`src/rtl/serial_word_tx_pkg.sv`:
```
// rtl/serial_word_tx_pkg.sv - shared state encodings and line levels for the serial word link
package serial_word_tx_pkg;

  typedef enum logic [1:0] {
    ST_IDLE  = 2'd0,
    ST_START = 2'd1,
    ST_DATA  = 2'd2,
    ST_STOP  = 2'd3
  } state_t;

  localparam logic IDLE_LEVEL  = 1'b1;
  localparam logic START_LEVEL = 1'b0;

endpackage

```
`src/rtl/serial_word_tx_bit_timer.sv`:
```
// rtl/serial_word_tx_bit_timer.sv - per-bit clock divider with clear and bit_end tick
module serial_word_tx_bit_timer #(
  parameter int CLKS_PER_BIT = 4
) (
  input  logic clk,
  input  logic rst_n,
  input  logic clear,
  output logic bit_end
);

  // Keep at least one counter bit so CLKS_PER_BIT=1 still elaborates
  localparam int CW = (CLKS_PER_BIT > 1) ? $clog2(CLKS_PER_BIT) : 1;
  localparam logic [CW-1:0] LAST = CW'(CLKS_PER_BIT - 1);

  logic [CW-1:0] cnt;

  assign bit_end = !clear && (cnt == LAST);

  always_ff @(posedge clk or negedge rst_n) begin
    if (!rst_n) begin
      cnt <= '0;
    end else if (clear || bit_end) begin
      cnt <= '0;
    end else begin
      cnt <= cnt + CW'(1);
    end
  end

endmodule

```
`src/rtl/serial_word_tx.sv`:
```
// rtl/serial_word_tx.sv - framed parallel-to-serial word transmitter (start, data, stop)
module serial_word_tx
  import serial_word_tx_pkg::*;
#(
  parameter int DATA_WIDTH   = 16,
  parameter int CLKS_PER_BIT = 4,
  parameter bit LSB_FIRST    = 1'b1
) (
  input  logic                  clk,
  input  logic                  rst_n,
  input  logic [DATA_WIDTH-1:0] in_data,
  input  logic                  in_valid,
  output logic                  in_ready,
  output logic                  tx_out,
  output logic                  tx_busy,
  output logic                  done
);

  localparam int BW = $clog2(DATA_WIDTH + 1);
  localparam logic [BW-1:0] LAST_BIT = BW'(DATA_WIDTH - 1);

  state_t                state, state_next;
  logic [DATA_WIDTH-1:0] sreg, sreg_shifted;
  logic [BW-1:0]         bit_cnt, bit_cnt_next;
  logic                  tx_next, done_next, load, shift;
  logic                  first_cur, first_shifted;
  logic                  bit_end;

  serial_word_tx_bit_timer #(
    .CLKS_PER_BIT(CLKS_PER_BIT)
  ) u_bit_timer (
    .clk    (clk),
    .rst_n  (rst_n),
    .clear  (state == ST_IDLE),
    .bit_end(bit_end)
  );

  assign in_ready = (state == ST_IDLE);
  assign tx_busy  = (state != ST_IDLE);

  assign sreg_shifted  = LSB_FIRST ? {1'b0, sreg[DATA_WIDTH-1:1]} : {sreg[DATA_WIDTH-2:0], 1'b0};
  assign first_cur     = LSB_FIRST ? sreg[0] : sreg[DATA_WIDTH-1];
  assign first_shifted = LSB_FIRST ? sreg_shifted[0] : sreg_shifted[DATA_WIDTH-1];

  always_ff @(posedge clk or negedge rst_n) begin
    if (!rst_n) begin
      state <= ST_IDLE;
    end else begin
      state <= state_next;
    end
  end

  // tx_out is registered, so each bit-boundary decision loads the level of the next bit
  always_comb begin
    state_next   = state;
    bit_cnt_next = bit_cnt;
    tx_next      = tx_out;
    done_next    = 1'b0;
    load         = 1'b0;
    shift        = 1'b0;
    case (state)
      ST_IDLE: begin
        tx_next = IDLE_LEVEL;
        if (in_valid) begin
          state_next = ST_START;
          load       = 1'b1;
          tx_next    = START_LEVEL;
        end
      end
      ST_START: begin
        if (bit_end) begin
          state_next = ST_DATA;
          tx_next    = first_cur;
        end
      end
      ST_DATA: begin
        if (bit_end) begin
          shift = 1'b1;
          if (bit_cnt == LAST_BIT) begin
            state_next   = ST_STOP;
            bit_cnt_next = '0;
            tx_next      = IDLE_LEVEL;
          end else begin
            bit_cnt_next = bit_cnt + BW'(1);
            tx_next      = first_shifted;
          end
        end
      end
      ST_STOP: begin
        if (bit_end) begin
          state_next = ST_IDLE;
          done_next  = 1'b1;
        end
      end
      default: state_next = ST_IDLE;
    endcase
  end

  always_ff @(posedge clk or negedge rst_n) begin
    if (!rst_n) begin
      sreg    <= '0;
      bit_cnt <= '0;
      tx_out  <= IDLE_LEVEL;
      done    <= 1'b0;
    end else begin
      if (load) begin
        sreg <= in_data;
      end else if (shift) begin
        sreg <= sreg_shifted;
      end
      bit_cnt <= bit_cnt_next;
      tx_out  <= tx_next;
      done    <= done_next;
    end
  end

endmodule

```
`config.mk`:
```
export PLATFORM = asap7
export DESIGN_NAME = serial_word_tx
export DESIGN_NICKNAME = d
export VERILOG_FILES = /design/src/rtl/serial_word_tx_pkg.sv /design/src/rtl/serial_word_tx_bit_timer.sv /design/src/rtl/serial_word_tx.sv
export SDC_FILE = /design/constraint.sdc
export NUM_CORES = 1
export LEC_CHECK = 0
export BUFFER_PORTS_ARGS = -buffer_cell BUFx2_ASAP7_75t_R
export CAP_MARGIN = 25
export CORE_MARGIN = 1.5
export CORE_UTILIZATION = 40
export CORNER = BC
export DETAILED_ROUTE_END_ITERATION = 10
export PLACE_DENSITY = 0.69
export SLEW_MARGIN = 5
export SYNTH_ARGS = -nofsm -noshare
export SYNTH_HDL_FRONTEND = slang
export SYNTH_SLANG_ARGS = --single-unit
export TNS_END_PERCENT = 100
```
`constraint.sdc`:
```
# times in ps, capacitances in fF
create_clock -name clk -period 230 [get_ports clk]
set_clock_uncertainty 5 [all_clocks]
set_input_delay 11.5 -clock clk [delete_from_list [all_inputs] [get_ports clk]]
set_output_delay 11.5 -clock clk [all_outputs]
set_load 2 [all_outputs]
```
==> run metrics, run 1 <==
IO Port Bufs 22; Via Count 1579; setup TNS 0 ps; Reg-to-Reg Start state[1]$_DFFE_PN0P_; maximum clock frequency roughly 5200 MHz; WL per Instance 1.47 um; hold_buf cts 38; CP Data Required Time 251 ps; setup violators final 0; unrepaired setup endpoints after global routing false; Slew @ Worst Pin 90.7 ps; Die Y approximately 10 um; GR Util All Layers ~5%; Top FF cell, synth DFFASRHQNx1; Critical Path, Cell by Cell BUFx3 > AND3x1 > AO21x2; Final #Nets 240; crit path kind reg -> reg; first-pass GRT wire length a little under 700 um; synthesized area per cell 0.152 um2; Final Power between 0.2 and 0.25 mW; Setup Fix Bufs, Post-CTS 0; Pwr Density 7710 mW/mm2; CP peak stage delay approximately 64 ps; Synth Instances 136; Final Max Slew Viols 0; DP HPWL between 200 and 300 um; standard-cell rows 26; register area share after synthesis about half; Max Buffers Root-to-Sink 2; Final Worst Setup Slack 38.4 ps; Setup WS pre-CTS 42.6 ps; Slew headroom 71.7%; Yosys top cell by area DFFASRHQNx1; outcome finished clean; final hold viol count 0; area grow syn2layout 32.0%; drt total wl 400 um; synth warn 1; Yosys cell types 27; Crit. End Element register; Core ar. roughly 50 um2; largest net degree at the start of global routing 27; P_leak 15.5 nW; Period Utilization, post-route 83.3%; Worst Setup EP sreg[9]$_DFFE_PN0P_; DR iter-0 viols 22; Commonest cells post-synth 27 x DFFASRHQNx1, 23 x AO21x1, 21 x INVx1; RR Endpoint sreg[9]$_DFFE_PN0P_; grt total ovfl 0; synth top area cells DFFASRHQNx1 50%, AO21x1 9.7%, OA211x2 9.0%; Cell Area, Synth roughly 21 um2; Clock Sinks 27; Pre-Repair DR Iteration Count 4; register-to-register setup slack 38 ps; starting density of the core 41.3%; Layout Utilization 54.5%; CP arrival 212 ps; clock root cell BUFx2; CTS resizes 0; Worst setup SP type register; CTS clock-pin slew for the worst setup and hold paths 33 ps; CTS Buf Count 3; H-Tree Depth 1; share of layout cells above drive strength 1 49.1%; die area 104 um2; area share of the leading cell type in the synthesized netlist 49.5%; drc violations 0; latest clock arrival within the worst-skew pair around 38 ps; worst min path class in -> reg; Routed Antenna Nets 0; drt via density roughly 5.8; worst setup path start state[1]$_DFFE_PN0P_; Die W 10.2 um; ANT cells 0; most numerous cell in the Yosys netlist DFFASRHQNx1; Ports 23; Seq cells post-synth 27; worst r2r path cells 3; vias in the first global route 1638; worst vdd ir 0.00229 V; CTS tree done; CP max-delay cell DFFASRHQNx1; maxcap violations 0; ys async rst share 100%; GP Congestion 0.539; fin crit period ~190 ps; critical-path maximum fanout 16
==> worst max-delay path, delay by kind of cell, from the launching register on <==
| family | cells | cell delay (ps) |
|---|---|---|
| DFF | 1 | 64 |
| and+or+nand+nor | 1 | 54 |
| AOI/OAI and AO/OA | 1 | 28 |
| buffers and inverters | 1 | 25 |
==> cells by family (layout without fill, tap and decap cells) <==
| family | Yosys count | count (layout) | share of synthesized area (%) |
|---|---|---|---|
| buf+inv | 31 | 89 | 9.66 |
| other cells | 1 | 27 | 0.212 |
| xor+xnor | 5 | 5 | 3.88 |
| fa+ha+maj | 1 | 1 | 0.635 |
| compound gates | 52 | 52 | 25.9 |
| simple gates | 19 | 19 | 10.2 |
| flops | 27 | 27 | 49.5 |
==> registers in the layout (all words and copies together) (netlist names) <==
register and flops:
state 2, done 1, sreg 16, u_bit_timer.cnt 2, bit_cnt 5, tx_out 1
==> power breakdown <==
group	switching (mW)	internal, mW	leakage (nW)	total, mW
registers	0	0.105	2.85	0.105
logic	0.0132	0.0159	12.5	0.0292
clock network	0.0523	0.0234	0.174	0.0757
total	0.0655	0.145	15.5	0.210
==> per-stage QoR <==
step | hold slack (ps) | instance area [um2] | instances
2_1_floorplan | -19.3 | 21.8 | 162
3_3_place_gp | 21.3 | 24.2 | 230
3_5_place_dp | 21.5 | 24.2 | 230
4_1_cts | 1.37 | 27.3 | 272
5_1_grt | 0.624 | 27.3 | 272
6_report | 1.22 | 27.3 | 272
==> cell type report <==
cell class / count / area, um2
sequential: 27 / 10.2
multi-input combinational: 77 / 8.40
tie: 27 / 1.18
tap: 52 / 1.52
fill: 261 / 22.7
timing repair buffer: 63 / 4.64
clock buffer: 4 / 0.292
inverter: 22 / 1.04
==> layer usage <==
metal	GRT usage [%]	wire [um]	vias to the layer above
M1	-	-	601
M2	10.5	143	874
M3	10.9	206	89
M4	1.36	31	15
M5	1.54	17	0
M6	0	0	0
M7	0	0	-
==> cell usage in the layout, fill, tap and decap left out, drive strengths merged, types with 2 or more instances in the layout <==
master	netlist	final
AO21	31	31
DFFASRHQN	27	27
INV	22	22
NAND2	4	4
OR5	2	2
OA211	16	16
TIEHI	1	27
XOR2	4	4
OR3	3	3
AND3	3	3
AND2	4	4
BUF	9	67
==> worst min-delay path by stage <==
stage | from | to | cells after the start
after floorplan | rst_n | tx_out$_DFFE_PN1P_ | 0
after global placement | in_data[3] | sreg[3]$_DFFE_PN0P_ | 2
after detailed placement | in_data[2] | sreg[2]$_DFFE_PN0P_ | 2
after CTS | in_data[15] | sreg[15]$_DFFE_PN0P_ | 4
after global routing | in_data[15] | sreg[15]$_DFFE_PN0P_ | 4
final | in_data[2] | sreg[2]$_DFFE_PN0P_ | 4
(Power assumes the default switching activity.)
==> run 2: changes to the inputs <==
ABC_AREA = 1   (was unset)
clock period = 190 ps   (was 230 ps; I/O delays follow)
==> run metrics, run 2 <==
outcome finished clean; H-Tree Depth 1; Core ar. 50.8 um2; most frequent cells in the layout 66 x BUFx2, 27 x DFFASRHQNx1, 27 x TIEHIx1, 20 x OAI21x1, 19 x NAND2x1; area share of the leading cell type in the synthesized netlist 48.0%; worst hold slack 1.47 ps; Yosys cell types 23; Seq cells post-synth 27; Top FF cell, synth DFFASRHQNx1; crit path kind reg -> reg; CP peak stage delay ~64 ps; fillers 264; share of layout cells above drive strength 1 between 40% and 50%; Slew @ Worst Pin between 80 and 90 ps; Hold Crit Start in_data[1]; worst vdd ir 0.00313 V; fin crit period 186 ps; CP Data Required Time between 200 and 250 ps; die area between 100 and 150 um2; CTS tree done; register area share after synthesis 48.0%; maxcap violations 0; Worst path top cell family by delay flip-flops; maximum clock frequency between 5000 and 6000 MHz; WP buf/inv 3; Critical Path, Cell by Cell INVx3 > NOR2x2 > NAND2x2 > BUFx3 > AOI22x1 > BUFx2 > NAND2x1; ANT cells 0; latest clock arrival within the worst-skew pair 38 ps; Commonest cells post-synth 27 x DFFASRHQNx1, 20 x OAI21x1, 19 x NAND2x1; drc violations 0; critical-path maximum fanout 14; synthesized area per cell 0.155 um2; Crit. End Element register; Yosys top cell by area DFFASRHQNx1; grt total ovfl 0; max FFs per register 16; hold path depth 5; Top reg by flops sreg; ys async rst share 100%; Pwr Density 10500 mW/mm2; biggest registers after layout sreg: 16 flops, bit_cnt: 5 flops; standard-cell rows 26; worst r2r path cells 7; GR Util All Layers 4.52%; final hold viol count 0; WL per Instance about 1.3 um; Routed Antenna Nets 0; most common cell after layout, fill and taps aside BUFx2; P_leak 16.7 nW; setup TNS 0 ps; DP HPWL 280 um; Final #Nets 257; Via Count 1496; setup violators final 0; GP Congestion 0.502; Die W a little over 10 um; final cell count without fillers 289; CP max-delay cell DFFASRHQNx1; Synth Instances ~140; Final Power 0.309 mW; Die Y around 10 um; Max Buffers Root-to-Sink 2; DR iter-0 viols 12; CTS Buf Count 3; Ports 23; Reg-to-Reg Start state[0]$_DFFE_PN0P_; clock root cell BUFx2; CTS clock-pin slew for the worst setup and hold paths 33 ps; Pre-Repair DR Iteration Count 4; RR Endpoint sreg[13]$_DFFE_PN0P_; first-pass GRT wire length 645 um; Worst setup SP type register; end point of the worst hold path sreg[1]$_DFFE_PN0P_; Cell Area, Synth 21.3 um2; Slew headroom 73.0%; starting density of the core 41.9%; Period Utilization, post-route 97.6%; register area roughly 10 um2; Setup WS pre-CTS between 6 and 7 ps; drt total wl approximately 380 um; synth top area cells DFFASRHQNx1 48%, OAI21x1 11%, NAND2x1 7.8%; CP arrival 205 ps; IO Port Bufs 22; largest net degree at the start of global routing 28; area grow syn2layout 38.1%; Final Worst Setup Slack 4.49 ps; worst min path class in -> reg; area occupied by multi-input gates 9.64 um2; most numerous cell in the Yosys netlist DFFASRHQNx1; Final Max Slew Viols 0; register-to-register setup slack 4 ps; synth warn 1; placed insts 240; vias in the first global route between 1500 and 2000; drt via density 5.18; Clock Sinks 27
[run 2: area by class of cell]
class	count	area share, %
multi-input combinational	90	32.8
timing repair buffer	74	19.1
inverter	15	2.63
sequential	27	34.8
tie	27	4.02
clock buffer	4	1.54
tap	52	5.16
[run 2: how the worst max path moves through the flow]
stage	startpoint	end	slack (ps)	cells past startpoint
after global placement	state[0]$_DFFE_PN0P_	sreg[6]$_DFFE_PN0P_	10	7
after floorplan	state[0]$_DFFE_PN0P_	sreg[15]$_DFFE_PN0P_	-2	8
after detailed placement	state[0]$_DFFE_PN0P_	sreg[6]$_DFFE_PN0P_	7	7
after CTS	state[0]$_DFFE_PN0P_	sreg[3]$_DFFE_PN0P_	1	7
final	state[0]$_DFFE_PN0P_	sreg[13]$_DFFE_PN0P_	4	7
after global routing	state[0]$_DFFE_PN0P_	sreg[13]$_DFFE_PN0P_	-0.7	7
[run 2: power breakdown]
part / switching, mW / internal, mW
combinational: 0.0198 / 0.0217
sequential: 0.00158 / 0.144
clock: 0.0646 / 0.0576
[run 2: routing by layer]
layer  vias to the layer above  global-route usage, %  wire (um)
M7                           -                      0          0
M6                           0                      0          0
M1                         611                      -          -
M3                          67                   9.68        199
M4                          14                   1.38         24
M5                           0                   1.58         14
M2                         804                   9.18        139
[run 2: worst register-to-register path, stage delays in order, from the launching register on]
cell and delay (ps):
DFFASRHQNx1 64, INVx3 14, NOR2x2 13, NAND2x2 14, BUFx3 26, AOI22x1 11
BUFx2 17, NAND2x1 9
[run 2: repair_timing]
item                                    CTS  global route
setup buffers                             0             4
hold endpoints to repair                 44             3
hold buffers                             38             3
resized for setup                         0             1
endpoints found under the setup margin    0            12
[run 2: logic make-up (layout without fill, tap and decap cells)]
group | Yosys count | in the layout | share of synthesized area, %
simple gates | 47 | 47 | 21.4
compound gates | 40 | 40 | 21.6
flops | 27 | 27 | 48.0
buf+inv | 19 | 93 | 6.50
xor+xnor | 3 | 3 | 2.26
other cells | 1 | 27 | 0.205
[run 2: through the flow]
step / cell area [um2] / util, %
detailed placement: 25.5 / 50.3
floorplan: 22.4 / -
finish: 29.4 / 57.9
global placement: 25.5 / 50.3
CTS: 28.8 / 56.6
global route: 29.4 / 57.9
==> run 3: changes to the inputs <==
CTS_BUF_LIST = BUFx2_ASAP7_75t_R   (was unset)
PLACE_DENSITY = unset   (was 0.69)
clock period = 225 ps   (was 190 ps; I/O delays follow)
==> run metrics, run 3 (same netlist as run 2, synthesis figures left out) <==
outcome finished clean; critical-path maximum fanout 11; setup TNS 0 ps; DP HPWL 282 um; Critical Path, Cell by Cell NAND2x2 > NOR2x2 > NOR2x2 > INVx4 > OAI21x1; vias in the first global route 1473; Crit. End Element register; IO Port Bufs 22; Die Y between 10 and 15 um; largest net degree at the start of global routing 27; Period Utilization, post-route 90.7%; Die W 10.3 um; WL per Instance 1.34 um; Setup Fix Bufs, Post-CTS 0; Core ar. 50.8 um2; Pwr Density ~8400 mW/mm2; worst min path class in -> reg; Clock Sinks 27; latest clock arrival within the worst-skew pair 37 ps; DR iter-0 viols 13; Via Count 1428; Slew headroom 74.4%; grt total ovfl 0; hold_buf cts 29; share of layout cells above drive strength 1 approximately two fifths; crit path kind reg -> reg; Final #Nets 236; CP peak stage delay 69 ps; worst vdd ir about 0.0027 V; area grow syn2layout 29.2%; GP Congestion around 0.5; Final Max Slew Viols 0; CTS clock-pin slew for the worst setup and hold paths just over 30 ps; biggest registers after layout sreg: 16 flops, bit_cnt: 5 flops; Final Power ~0.23 mW; drt total wl between 300 and 400 um; starting density of the core 41.9%; die area 106 um2; maxcap violations 0; setup violators final 0; Max Buffers Root-to-Sink 2; WP buf/inv 1; GR Util All Layers 4.43%; P_leak ~14 nW; standard-cell rows 26; CP arrival 223 ps; Slew @ Worst Pin 81.8 ps; ANT cells 0; unrepaired setup endpoints after global routing false; first-pass GRT wire length around 630 um; most frequent cells in the layout 55 x BUFx2, 27 x DFFASRHQNx1, 27 x TIEHIx1, 20 x OAI21x1, 19 x NAND2x1; Top reg by flops sreg; CP max-delay cell DFFASRHQNx1; H-Tree Depth 1; final hold viol count 0; Pre-Repair DR Iteration Count 2; Worst setup SP type register; most used cell along the critical path NOR2x2; Worst path top cell family by delay simple AND/OR/NAND/NOR gates; maximum clock frequency 4900 MHz; CTS resizes 0; most common cell after layout, fill and taps aside BUFx2; CP Data Required Time 244 ps; max FFs per register 16; Routed Antenna Nets 0; CTS tree done; fin crit period between 200 and 250 ps; clock root cell BUFx2; Ports 23; CTS Buf Count 3; drc violations 0; drt via density ~5.3
-- run 3: cell count changes in the layout (fill, tap and decap cells not counted) --
cell,previous run,this run
BUFx12,1,0
BUFx2,66,55
BUFx3,10,2
BUFx6f,1,0
INVx1,11,12
INVx2,1,0
-- run 3: worst paths after layout --
kind                                      startpoint                    to  slack (ps)  depth (start not counted)
worst max-delay path            state[1]$_DFFE_PN0P_   sreg[5]$_DFFE_PN0P_          21                          5
worst min-delay path                        in_valid    tx_out$_DFFE_PN1P_           2                          6
worst max register to register  state[1]$_DFFE_PN0P_   sreg[5]$_DFFE_PN0P_          21                          5
worst min register to register  sreg[15]$_DFFE_PN0P_  sreg[15]$_DFFE_PN0P_          33                          1
max in group asynchronous                      rst_n  sreg[11]$_DFFE_PN0P_         171                          5
min in group asynchronous                      rst_n    tx_out$_DFFE_PN1P_           2                          5
-- run 3: worst min-delay path, delay by kind of cell --
family	cells	cell delay, ps
AND/OR/NAND/NOR	2	14
buffers and inverters	2	19
AO/OA/AOI/OAI	2	13
-- run 3: report_power, final --
group	internal [mW]	leakage (nW)	switching [mW]
registers	0.121	2.99	0.00134
clock network	0.0239	0.174	0.0513
logic	0.0160	11.3	0.0159
-- run 3: per-layer routing --
metal	track usage, %	share of wire, %	wire [um]	up-vias
M7	0	0	0	-
M6	0	0	0	0
M5	1.46	3.6	13	0
M4	1.67	7.3	26	13
M3	9.25	51	182	54
M2	9.05	38	135	792
M1	-	-	-	569
-- run 3: area by class of cell --
class | count | area [um2]
multi-input combinational | 90 | 9.64
tap | 52 | 1.52
sequential | 27 | 10.2
timing repair buffer | 53 | 3.89
clock buffer | 4 | 0.292
inverter | 15 | 0.758
fill | 287 | 23.3
tie | 27 | 1.18
-- run 3: metrics by stage --
stage	hold slack, ps	utilization, %	setup slack, ps	area (um2)	std cells
floorplan	-19.5	-	33.5	22.4	163
global placement	21.4	49.4	28.3	25.1	235
detailed placement	22.4	49.4	25.8	25.1	235
CTS	0.658	54.2	21.4	27.5	268
global route	1.44	54.2	13.8	27.5	268
finish	1.63	54.2	20.8	27.5	268
